## config.mk

```make
export PLATFORM = ihp-sg13g2
export DESIGN_NAME = uart_rx_8n1
export DESIGN_NICKNAME = d
export VERILOG_FILES = /design/src/rtl/uart_rx_8n1.sv
export SDC_FILE = /design/constraint.sdc
export NUM_CORES = 1
export LEC_CHECK = 0
export BUFFER_PORTS_ARGS = -buffer_cell sg13g2_buf_2
export CORE_UTILIZATION = 50
export CTS_CLUSTER_SIZE = 5
export DETAILED_ROUTE_END_ITERATION = 12
export GPL_TIMING_DRIVEN = 0
export PLACE_DENSITY = 0.71
export SLEW_MARGIN = 0
export SYNTH_ARGS = -nofsm -noshare
export SYNTH_HDL_FRONTEND = slang
export SYNTH_SLANG_ARGS = --single-unit
```

## constraint.sdc

```tcl
create_clock -name clk -period 3.55 [get_ports clk]
set_clock_uncertainty 0.05 [all_clocks]
set_input_delay 0.5325 -clock clk [delete_from_list [all_inputs] [get_ports clk]]
set_output_delay 0.5325 -clock clk [all_outputs]
set_load 0.05 [all_outputs]
```

## src/rtl/uart_rx_8n1.sv

```systemverilog
// 8N1 UART receiver: centre-samples each bit on the fabric clock and hands bytes
// downstream over valid/ready, with one-cycle framing-error and overrun pulses.
module uart_rx_8n1 #(
    parameter int CLKS_PER_BIT = 1250
) (
    input  logic       clk,
    input  logic       rst,
    input  logic       rx,
    output logic [7:0] rx_data,
    output logic       rx_valid,
    input  logic       rx_ready,
    output logic       frame_err,
    output logic       overrun,
    output logic       busy
);

    // Handshake: a byte is transferred in any cycle where rx_valid and rx_ready are
    // both 1; rx_data is stable while rx_valid is 1 and changes only when a byte loads.

    localparam int CW = $clog2(CLKS_PER_BIT);
    localparam logic [CW-1:0] HALF_M1 = CW'(CLKS_PER_BIT / 2 - 1);
    localparam logic [CW-1:0] FULL_M1 = CW'(CLKS_PER_BIT - 1);

    typedef enum logic [2:0] {
        S_IDLE,
        S_START,
        S_DATA,
        S_STOP,
        S_BREAK
    } state_t;

    state_t          state;
    logic [CW-1:0]   cnt;
    logic [2:0]      bit_idx;
    logic [7:0]      shift;
    logic            rx_m;
    logic            rx_s;

    always_ff @(posedge clk) begin
        if (rst) begin
            rx_m      <= 1'b1;
            rx_s      <= 1'b1;
            state     <= S_IDLE;
            cnt       <= '0;
            bit_idx   <= '0;
            shift     <= '0;
            rx_data   <= '0;
            rx_valid  <= 1'b0;
            frame_err <= 1'b0;
            overrun   <= 1'b0;
            busy      <= 1'b0;
        end else begin
            rx_m      <= rx;
            rx_s      <= rx_m;
            frame_err <= 1'b0;
            overrun   <= 1'b0;

            // Accept clears valid; a load in the same cycle below overrides this.
            if (rx_valid && rx_ready) begin
                rx_valid <= 1'b0;
            end

            case (state)
                S_IDLE: begin
                    cnt <= '0;
                    if (!rx_s) begin
                        state <= S_START;
                        busy  <= 1'b1;
                    end
                end
                S_START: begin
                    if (cnt == HALF_M1) begin
                        cnt     <= '0;
                        bit_idx <= '0;
                        if (!rx_s) begin
                            state <= S_DATA;
                        end else begin
                            state <= S_IDLE;
                            busy  <= 1'b0;
                        end
                    end else begin
                        cnt <= cnt + 1'b1;
                    end
                end
                S_DATA: begin
                    if (cnt == FULL_M1) begin
                        cnt            <= '0;
                        shift[bit_idx] <= rx_s;
                        if (bit_idx == 3'd7) begin
                            state <= S_STOP;
                        end else begin
                            bit_idx <= bit_idx + 3'd1;
                        end
                    end else begin
                        cnt <= cnt + 1'b1;
                    end
                end
                S_STOP: begin
                    if (cnt == FULL_M1) begin
                        cnt <= '0;
                        if (rx_s) begin
                            // Leave mid stop bit so a back-to-back start edge is caught.
                            state <= S_IDLE;
                            busy  <= 1'b0;
                            if (!rx_valid || rx_ready) begin
                                rx_data  <= shift;
                                rx_valid <= 1'b1;
                            end else begin
                                overrun <= 1'b1;
                            end
                        end else begin
                            frame_err <= 1'b1;
                            state     <= S_BREAK;
                        end
                    end else begin
                        cnt <= cnt + 1'b1;
                    end
                end
                S_BREAK: begin
                    cnt <= '0;
                    if (rx_s) begin
                        state <= S_IDLE;
                        busy  <= 1'b0;
                    end
                end
                default: begin
                    state <= S_IDLE;
                    busy  <= 1'b0;
                    cnt   <= '0;
                end
            endcase
        end
    end

endmodule

```

==> results by group, run 1 <==
CTS
  • Later-pin clock latency in the skew report: 0.22 ns
  • Setup Buffers After CTS: 0
  • H-tree levels: 3
  • Post-CTS sizing: 0
  • Hold buffers post-CTS: 0
  • Clock Root Buffer: buf_4
  • Clk slew on worst S/H paths: 0.04 ns
  • CTS buffer count: 9
  • CTS tree: done
  • TritonCTS Sinks: 39
  • Clock Tree Buf Depth: 2

Global routing
  • Global Route Usage Sum: 5.89%
  • Initial antenna violation count: 0
  • Number of global-route vias before repair: 1587
  • Largest net degree at the start of global routing: 9
  • First-pass GRT wire length: 9290 um
  • Total grt overflow: 0

Outcome
  • Status: finished, final reports clean

Drt
  • Number of detailed-route iterations in the first pass: 4
  • Vias/cell: 5.51
  • 1st-iter DRT viols: 89
  • Final ANT Viol Nets: 0
  • Vias post-DR: 1526
  • DR DRC count: 0
  • Drt total wl: 5680 um
  • Routed WL per cell: 20.5 um

Timing
  • Period utilization: 46.2%
  • Fin Setup TNS: 0 ns
  • Unrepaired setup endpoints after global routing: no
  • Pins over their fanout limit: 0
  • Fin. Hold Viols: 0
  • Tmin final: 1.64 ns
  • Max Fclk: 610 MHz
  • Pins Over Slew Limit: 0
  • Final setup violation count: 0
  • Measured slew at the worst slew-check pin: 0.344 ns
  • Slew margin rel.: 86.3%

Logic synthesis
  • Seq/Total Area, Yosys: 52.3%
  • Syn_area_per_cell: 17.7 um^2
  • Distinct cells, synth: 34
  • Mapped cell area: 0.00365 mm^2
  • YS warnings: 1
  • Yosys reg bits: 39
  • Prevailing post-synth register cell: dfrbpq_1
  • Syn Inst Count: 206

Die
  • Die area: 0.0145 mm^2
  • Tap Count: 0
  • Die W: 120 um
  • Core area: 0.00707 mm^2
  • Top-Level Pins: 16
  • Die Ht: 120 um
  • Rows: 22
  • Initial Util: 51.7%

Finish
  • N_diodes: 0
  • Final #Nets: 282
  • Fin cells: 277
  • Layout overhead on the synthesized area: 16.6%
  • Most frequent cells in the layout: dfrbpq_1, tiehi, nor2_1
  • Fraction of layout cells with a size suffix above 1: 12.6%

Worst setup path
  • Worst Path Arrival: 1.67 ns
  • Slowest cell on the critical path: dfrbpq_1
  • Delay-heaviest family, CP: simple AND/OR/NAND/NOR gates
  • Crit path kind: reg2reg
  • CP peak stage delay: 0.28 ns
  • CP Launch Type: flip-flop
  • CP endpoint kind: flip-flop
  • CP bufs+invs: 2
  • Worst R2R Path Depth: 7
  • Worst-path fanout max: 8
  • R2R setup slack: 1.91 ns
  • Critical Path RT: 3.58 ns
  • FF-to-FF Start: cnt[0]
  • Crit-path most repeated cell: nand4_1
  • Worst-path cell chain: nand4_1 > nor3_2 > buf_2 > buf_1 > and2_2 > nand4_1 > nor3_1
  • FF-to-FF End: overrun

Placement
  • Routability congestion estimate: 0.463
  • Final HPWL DP: 4400 um
  • Port bufs: 15
  • Placed insts: 267

Power and ir drop
  • Pwr dens: 189 mW/mm^2
  • Leak: 191 nW
  • Maximum vdd drop: 1320 uV
  • PnR Total Power: 0.000806 W

Hold path
  • Hold wc startpoint: rx_m
  • Min-Delay Endpoint: rx_s
  • Number of cells on the worst hold path: 1
  • Hold Path Class: reg2reg

Run
  • Max cap viols: 0
[Yosys cell counts (3+ instances only)]
cell type   n  area share (%)
a21oi_1    16             4.0
and2_1     15             3.7
and3_1      3             1.0
buf_1       4            0.80
dfrbpq_1   39              52
inv_1       6            0.89
mux2_1     13             6.5
nand2_1    11             2.2
nand2b_1    5             1.2
nand3_1     6             1.5
nand4_1    14             4.2
nor2_1     20             4.0
nor2b_1     4            0.99
nor3_1      5             1.2
o21ai_1    10             2.5
or2_1       4            0.99
xnor2_1     4             1.6
xor2_1      7             2.8
[per-layer routing]
metal | wire length [um] | part of all wire (%) | vias to the layer above | GRT usage, %
Metal1 | - | - | 850 | -
Metal2 | 3230 | 57 | 649 | 14.8
Metal3 | 2260 | 40 | 25 | 8.83
Metal4 | 179 | 3.1 | 2 | 0.693
Metal5 | 9 | 0.16 | - | 0
[metrics by stage]
stage	worst slack (ns)	instance area (um^2)	util [%]	hold slack, ns
floorplan	2.31	3930	-	0.216
global placement	2.12	4060	57.5	0.222
detailed placement	1.93	4120	58.3	0.224
CTS	1.91	4260	60.2	0.239
global route	1.73	4260	60.2	0.255
finish	1.91	4260	60.2	0.237
[sequential cells by signal, summed over array words and instances (netlist names)]
register / flops
cnt: 11
rx_data: 8
shift: 8
bit_idx: 3
state: 3
busy: 1
frame_err: 1
overrun: 1
rx_m: 1
rx_s: 1
rx_valid: 1
[cells by family (layout without fill, tap and decap cells)]
family	Yosys count	after routing	synth area share, %
simple gates	99	99	26.0
flops	39	39	52.3
compound gates	29	29	7.45
buf+inv	14	47	3.18
mux	13	13	6.46
xor+xnor	11	11	4.37
other cells	1	39	0.199
[power breakdown]
| group | total [W] | internal (W) | switching [W] |
|---|---|---|---|
| Clock | 0.000187 | 0.0000936 | 0.0000937 |
| Combinational | 0.0000221 | 0.00000607 | 0.0000160 |
| Sequential | 0.000596 | 0.000594 | 0.00000173 |
| Total | 0.000806 | 0.000694 | 0.000111 |
[layout make-up]
| cell class | count | area, um^2 |
|---|---|---|
| timing repair buffer | 23 | 194 |
| clock buffer | 9 | 131 |
| clock inverter | 1 | 5.44 |
| inverter | 7 | 39.9 |
| buffer | 7 | 76.2 |
| multi-input combinational | 152 | 1620 |
| fill | 378 | 2810 |
| tie | 39 | 283 |
| sequential | 39 | 1910 |
[worst max-delay path by stage]
stage                     slack (ns)  depth (start not counted)          to  startpoint
after CTS                       1.91                          7     overrun      cnt[0]
after global placement          2.12                          6     overrun      cnt[0]
final                           1.91                          7     overrun      cnt[0]
after floorplan                 2.31                          5  rx_data[0]    rx_ready
after global routing            1.73                          7     overrun      cnt[0]
after detailed placement        1.93                          7     overrun      cnt[0]
Note: power is estimated with default switching activity, not from simulation.
==> inputs of run 2 (changes only) <==
ABC_AREA = 1   (was unset)
clock period = 1.6 ns   (was 3.55 ns; I/O delays follow)
==> run 2 against run 1 <==
  * Routed wire length rose by 3.2%
  * Worst hold slack worse by 0.12 ns
  * Final area shrank 0.43%
  * Clock power up 120%
  * Non-clock buffer count decreased by 5
  * Power rose to 2.7 times the previous value
  * Sequential power rose by 140%
  * Critical path type unchanged
  * Critical endpoint is now rx_data[3]
==> results by group, run 2 <==
Outcome
  • Status: finished, final reports clean

Timing
  • Period utilization: 87.7%
  • Fin Setup TNS: 0 ns
  • Pins Over Slew Limit: 0
  • Tmin final: 1.40 ns
  • Setup WS post-layout: 0.196 ns
  • Final setup violation count: 0
  • Fin. Hold Viols: 0
  • Unrepaired setup endpoints after global routing: no
  • Slew margin rel.: 91.9%
  • Pins over their fanout limit: 0
  • Measured slew at the worst slew-check pin: 0.204 ns
  • Max Fclk: 713 MHz

Global routing
  • Total grt overflow: 0
  • Largest net degree at the start of global routing: 9
  • Number of global-route vias before repair: 1695
  • First-pass GRT wire length: 9540 um
  • Global Route Usage Sum: 6.05%
  • Initial antenna violation count: 0

Logic synthesis
  • Mux contribution to synthesized area: 0%
  • Syn_area_per_cell: 14.8 um^2
  • Syn Inst Count: 246
  • Seq/Total Area, Yosys: 52.5%
  • Cell taking the most area after synthesis: dfrbpq_1
  • Top post-synthesis cells by area: dfrbpq_1, nand2_1, nor2_1
  • Main combinational cell family by area after synthesis: simple AND/OR/NAND/NOR gates
  • Post-synth top cells: dfrbpq_1, nand2_1, nor2_1
  • Distinct cells, synth: 27
  • Prevailing post-synth register cell: dfrbpq_1
  • Mapped cell area: 0.00364 mm^2
  • Xor/xnor cell area share of the yosys netlist: 1.20%
  • Compound-Gate Fraction of Synth Area: 10.1%
  • Yosys reg bits: 39
  • Top-area cell type share of the netlist area: 52.5%
  • YS warnings: 1
  • Simple-gate share of the synthesized area: 28.5%

CTS
  • Clk slew on worst S/H paths: 0.04 ns
  • Clock Tree Buf Depth: 2
  • CTS buffer count: 9
  • Hold buffers post-CTS: 0
  • CTS tree: done
  • H-tree levels: 3
  • Later-pin clock latency in the skew report: 0.22 ns
  • Clock Root Buffer: buf_4
  • TritonCTS Sinks: 39

Finish
  • Max reg flops: 11
  • Most frequent cells in the layout: nand2_1, dfrbpq_1, tiehi
  • N_diodes: 0
  • Top reg by flops: cnt
  • Final #Nets: 320
  • Fraction of layout cells with a size suffix above 1: 15.6%
  • Fin cells: 315
  • Leading registers by flop count: cnt: 11 flops, rx_data: 8 flops, shift: 8 flops
  • Layout overhead on the synthesized area: 16.6%
  • Post-route cell area: 0.00424 mm^2
  • Filler instances: 409

Drt
  • Drt total wl: 5870 um
  • Routed WL per cell: 18.6 um
  • 1st-iter DRT viols: 79
  • DR DRC count: 0
  • Number of detailed-route iterations in the first pass: 4
  • Final ANT Viol Nets: 0
  • Vias post-DR: 1658
  • Vias/cell: 5.26

Worst setup path
  • Crit path kind: reg2reg
  • CP Launch Point: state[2]
  • Worst Path Arrival: 1.46 ns
  • Critical Path RT: 1.65 ns
  • CP endpoint kind: flip-flop
  • CP Launch Type: flip-flop
  • Worst-path fanout max: 8
  • FF-to-FF Start: state[2]

Die
  • Die W: 120 um
  • Top-Level Pins: 16
  • Rows: 22
  • Die area: 0.0145 mm^2
  • Core area: 0.00707 mm^2
  • Die Ht: 120 um
  • Initial Util: 51.5%
  • Tap Count: 0

Hold path
  • Hold wc startpoint: rx
  • Hold Path Class: in2reg

Power and ir drop
  • PnR Total Power: 0.00219 W
  • Maximum vdd drop: 3780 uV
  • Leak: 189 nW
  • Switching part of the total power: 21.6%
  • Logic pwr share: 16.6%
  • Reg power frac: 64.5%
  • Internal power: 0.00172 W
  • Switching Power: 0.000473 W
  • Clock power share: 18.9%
  • Pwr dens: 517 mW/mm^2

Placement
  • Port bufs: 15
  • Place WS: 0.0567 ns
  • Final HPWL DP: 4490 um
  • Routability congestion estimate: 0.446
  • Placed insts: 303
  • Placed Area: 0.00408 mm^2

Run
  • Max cap viols: 0
==> run 2: cell count changes in the layout (fill, tap and decap cells not counted), moves of 8 or more <==
cell     before  now
and2_1       15    3
nor2_1       20   32
inv_1         7   31
buf_1        12    4
nand3_1       6   17
nand4_1      14    0
mux2_1       13    0
nand2_1      11   39
==> run 2: what timing repair did <==
| item | 4_1_cts | 5_1_grt |
|---|---|---|
| setup endpoints to repair | 0 | 6 |
| setup buffers | 0 | 2 |
| gates resized for setup | 0 | 2 |
==> run 2: worst max-delay path: stages (launching register included) <==
cell and delay, ns:
dfrbpq_1 0.24, inv_4 0.05, nand2_2 0.09, nor2_2 0.10, inv_1 0.06, nor2_1 0.09, nand3_1 0.16, inv_4 0.08
buf_8 0.09, buf_2 0.13, o21ai_1 0.09, a21oi_2 0.07
==> run 2: area by class of cell <==
type	count	area, um^2	area share (%)
sequential	39	1910	45.1
inverter	35	214	5.05
buffer	4	54.4	1.28
clock inverter	1	5.44	0.128
tie	39	283	6.68
multi-input combinational	167	1450	34.2
timing repair buffer	21	191	4.49
clock buffer	9	131	3.08
==> run 2: metal layers <==
| metal | part of all wire [%] | up-vias | GRT usage, % | routed length, um |
|---|---|---|---|---|
| Metal2 | 53 | 722 | 14.9 | 3100 |
| Metal3 | 45 | 24 | 9.88 | 2650 |
| Metal4 | 2.0 | 0 | 0 | 119 |
| Metal1 | - | 912 | - | - |
| Metal5 | 0 | - | 0 | 0 |
==> run 2: worst paths after layout <==
path                     end  slack, ns  depth (start not counted)
setup reg to reg  rx_data[3]       0.20                         11
setup / recovery  rx_data[3]       0.20                         11
hold / removal          rx_m       0.12                          2
hold reg to reg         rx_s       0.23                          1
==> run 2: metrics by stage <==
| step | utilization (%) | hold slack, ns |
|---|---|---|
| finish | 60.0 | 0.122 |
| global route | 60.0 | 0.0924 |
| CTS | 59.6 | 0.110 |
| detailed placement | 57.7 | 0.224 |
| global placement | 57.3 | 0.210 |
| floorplan | - | 0.203 |
==> run 2: cell families after synthesis <==
group	after synthesis
compound gates	39
xor+xnor	3
buf+inv	39
flops	39
other cells	1
simple gates	125
==> run 2: power by group through the flow <==
stage	clock network (W)	registers, W	logic, W
final	0.000414	0.00141	0.000364
after floorplan	0	0.00144	0.000270
after CTS	0.000431	0.00141	0.000361
after global placement	0	0.00143	0.000352
after global routing	0.000471	0.00142	0.000414
after detailed placement	0	0.00143	0.000359
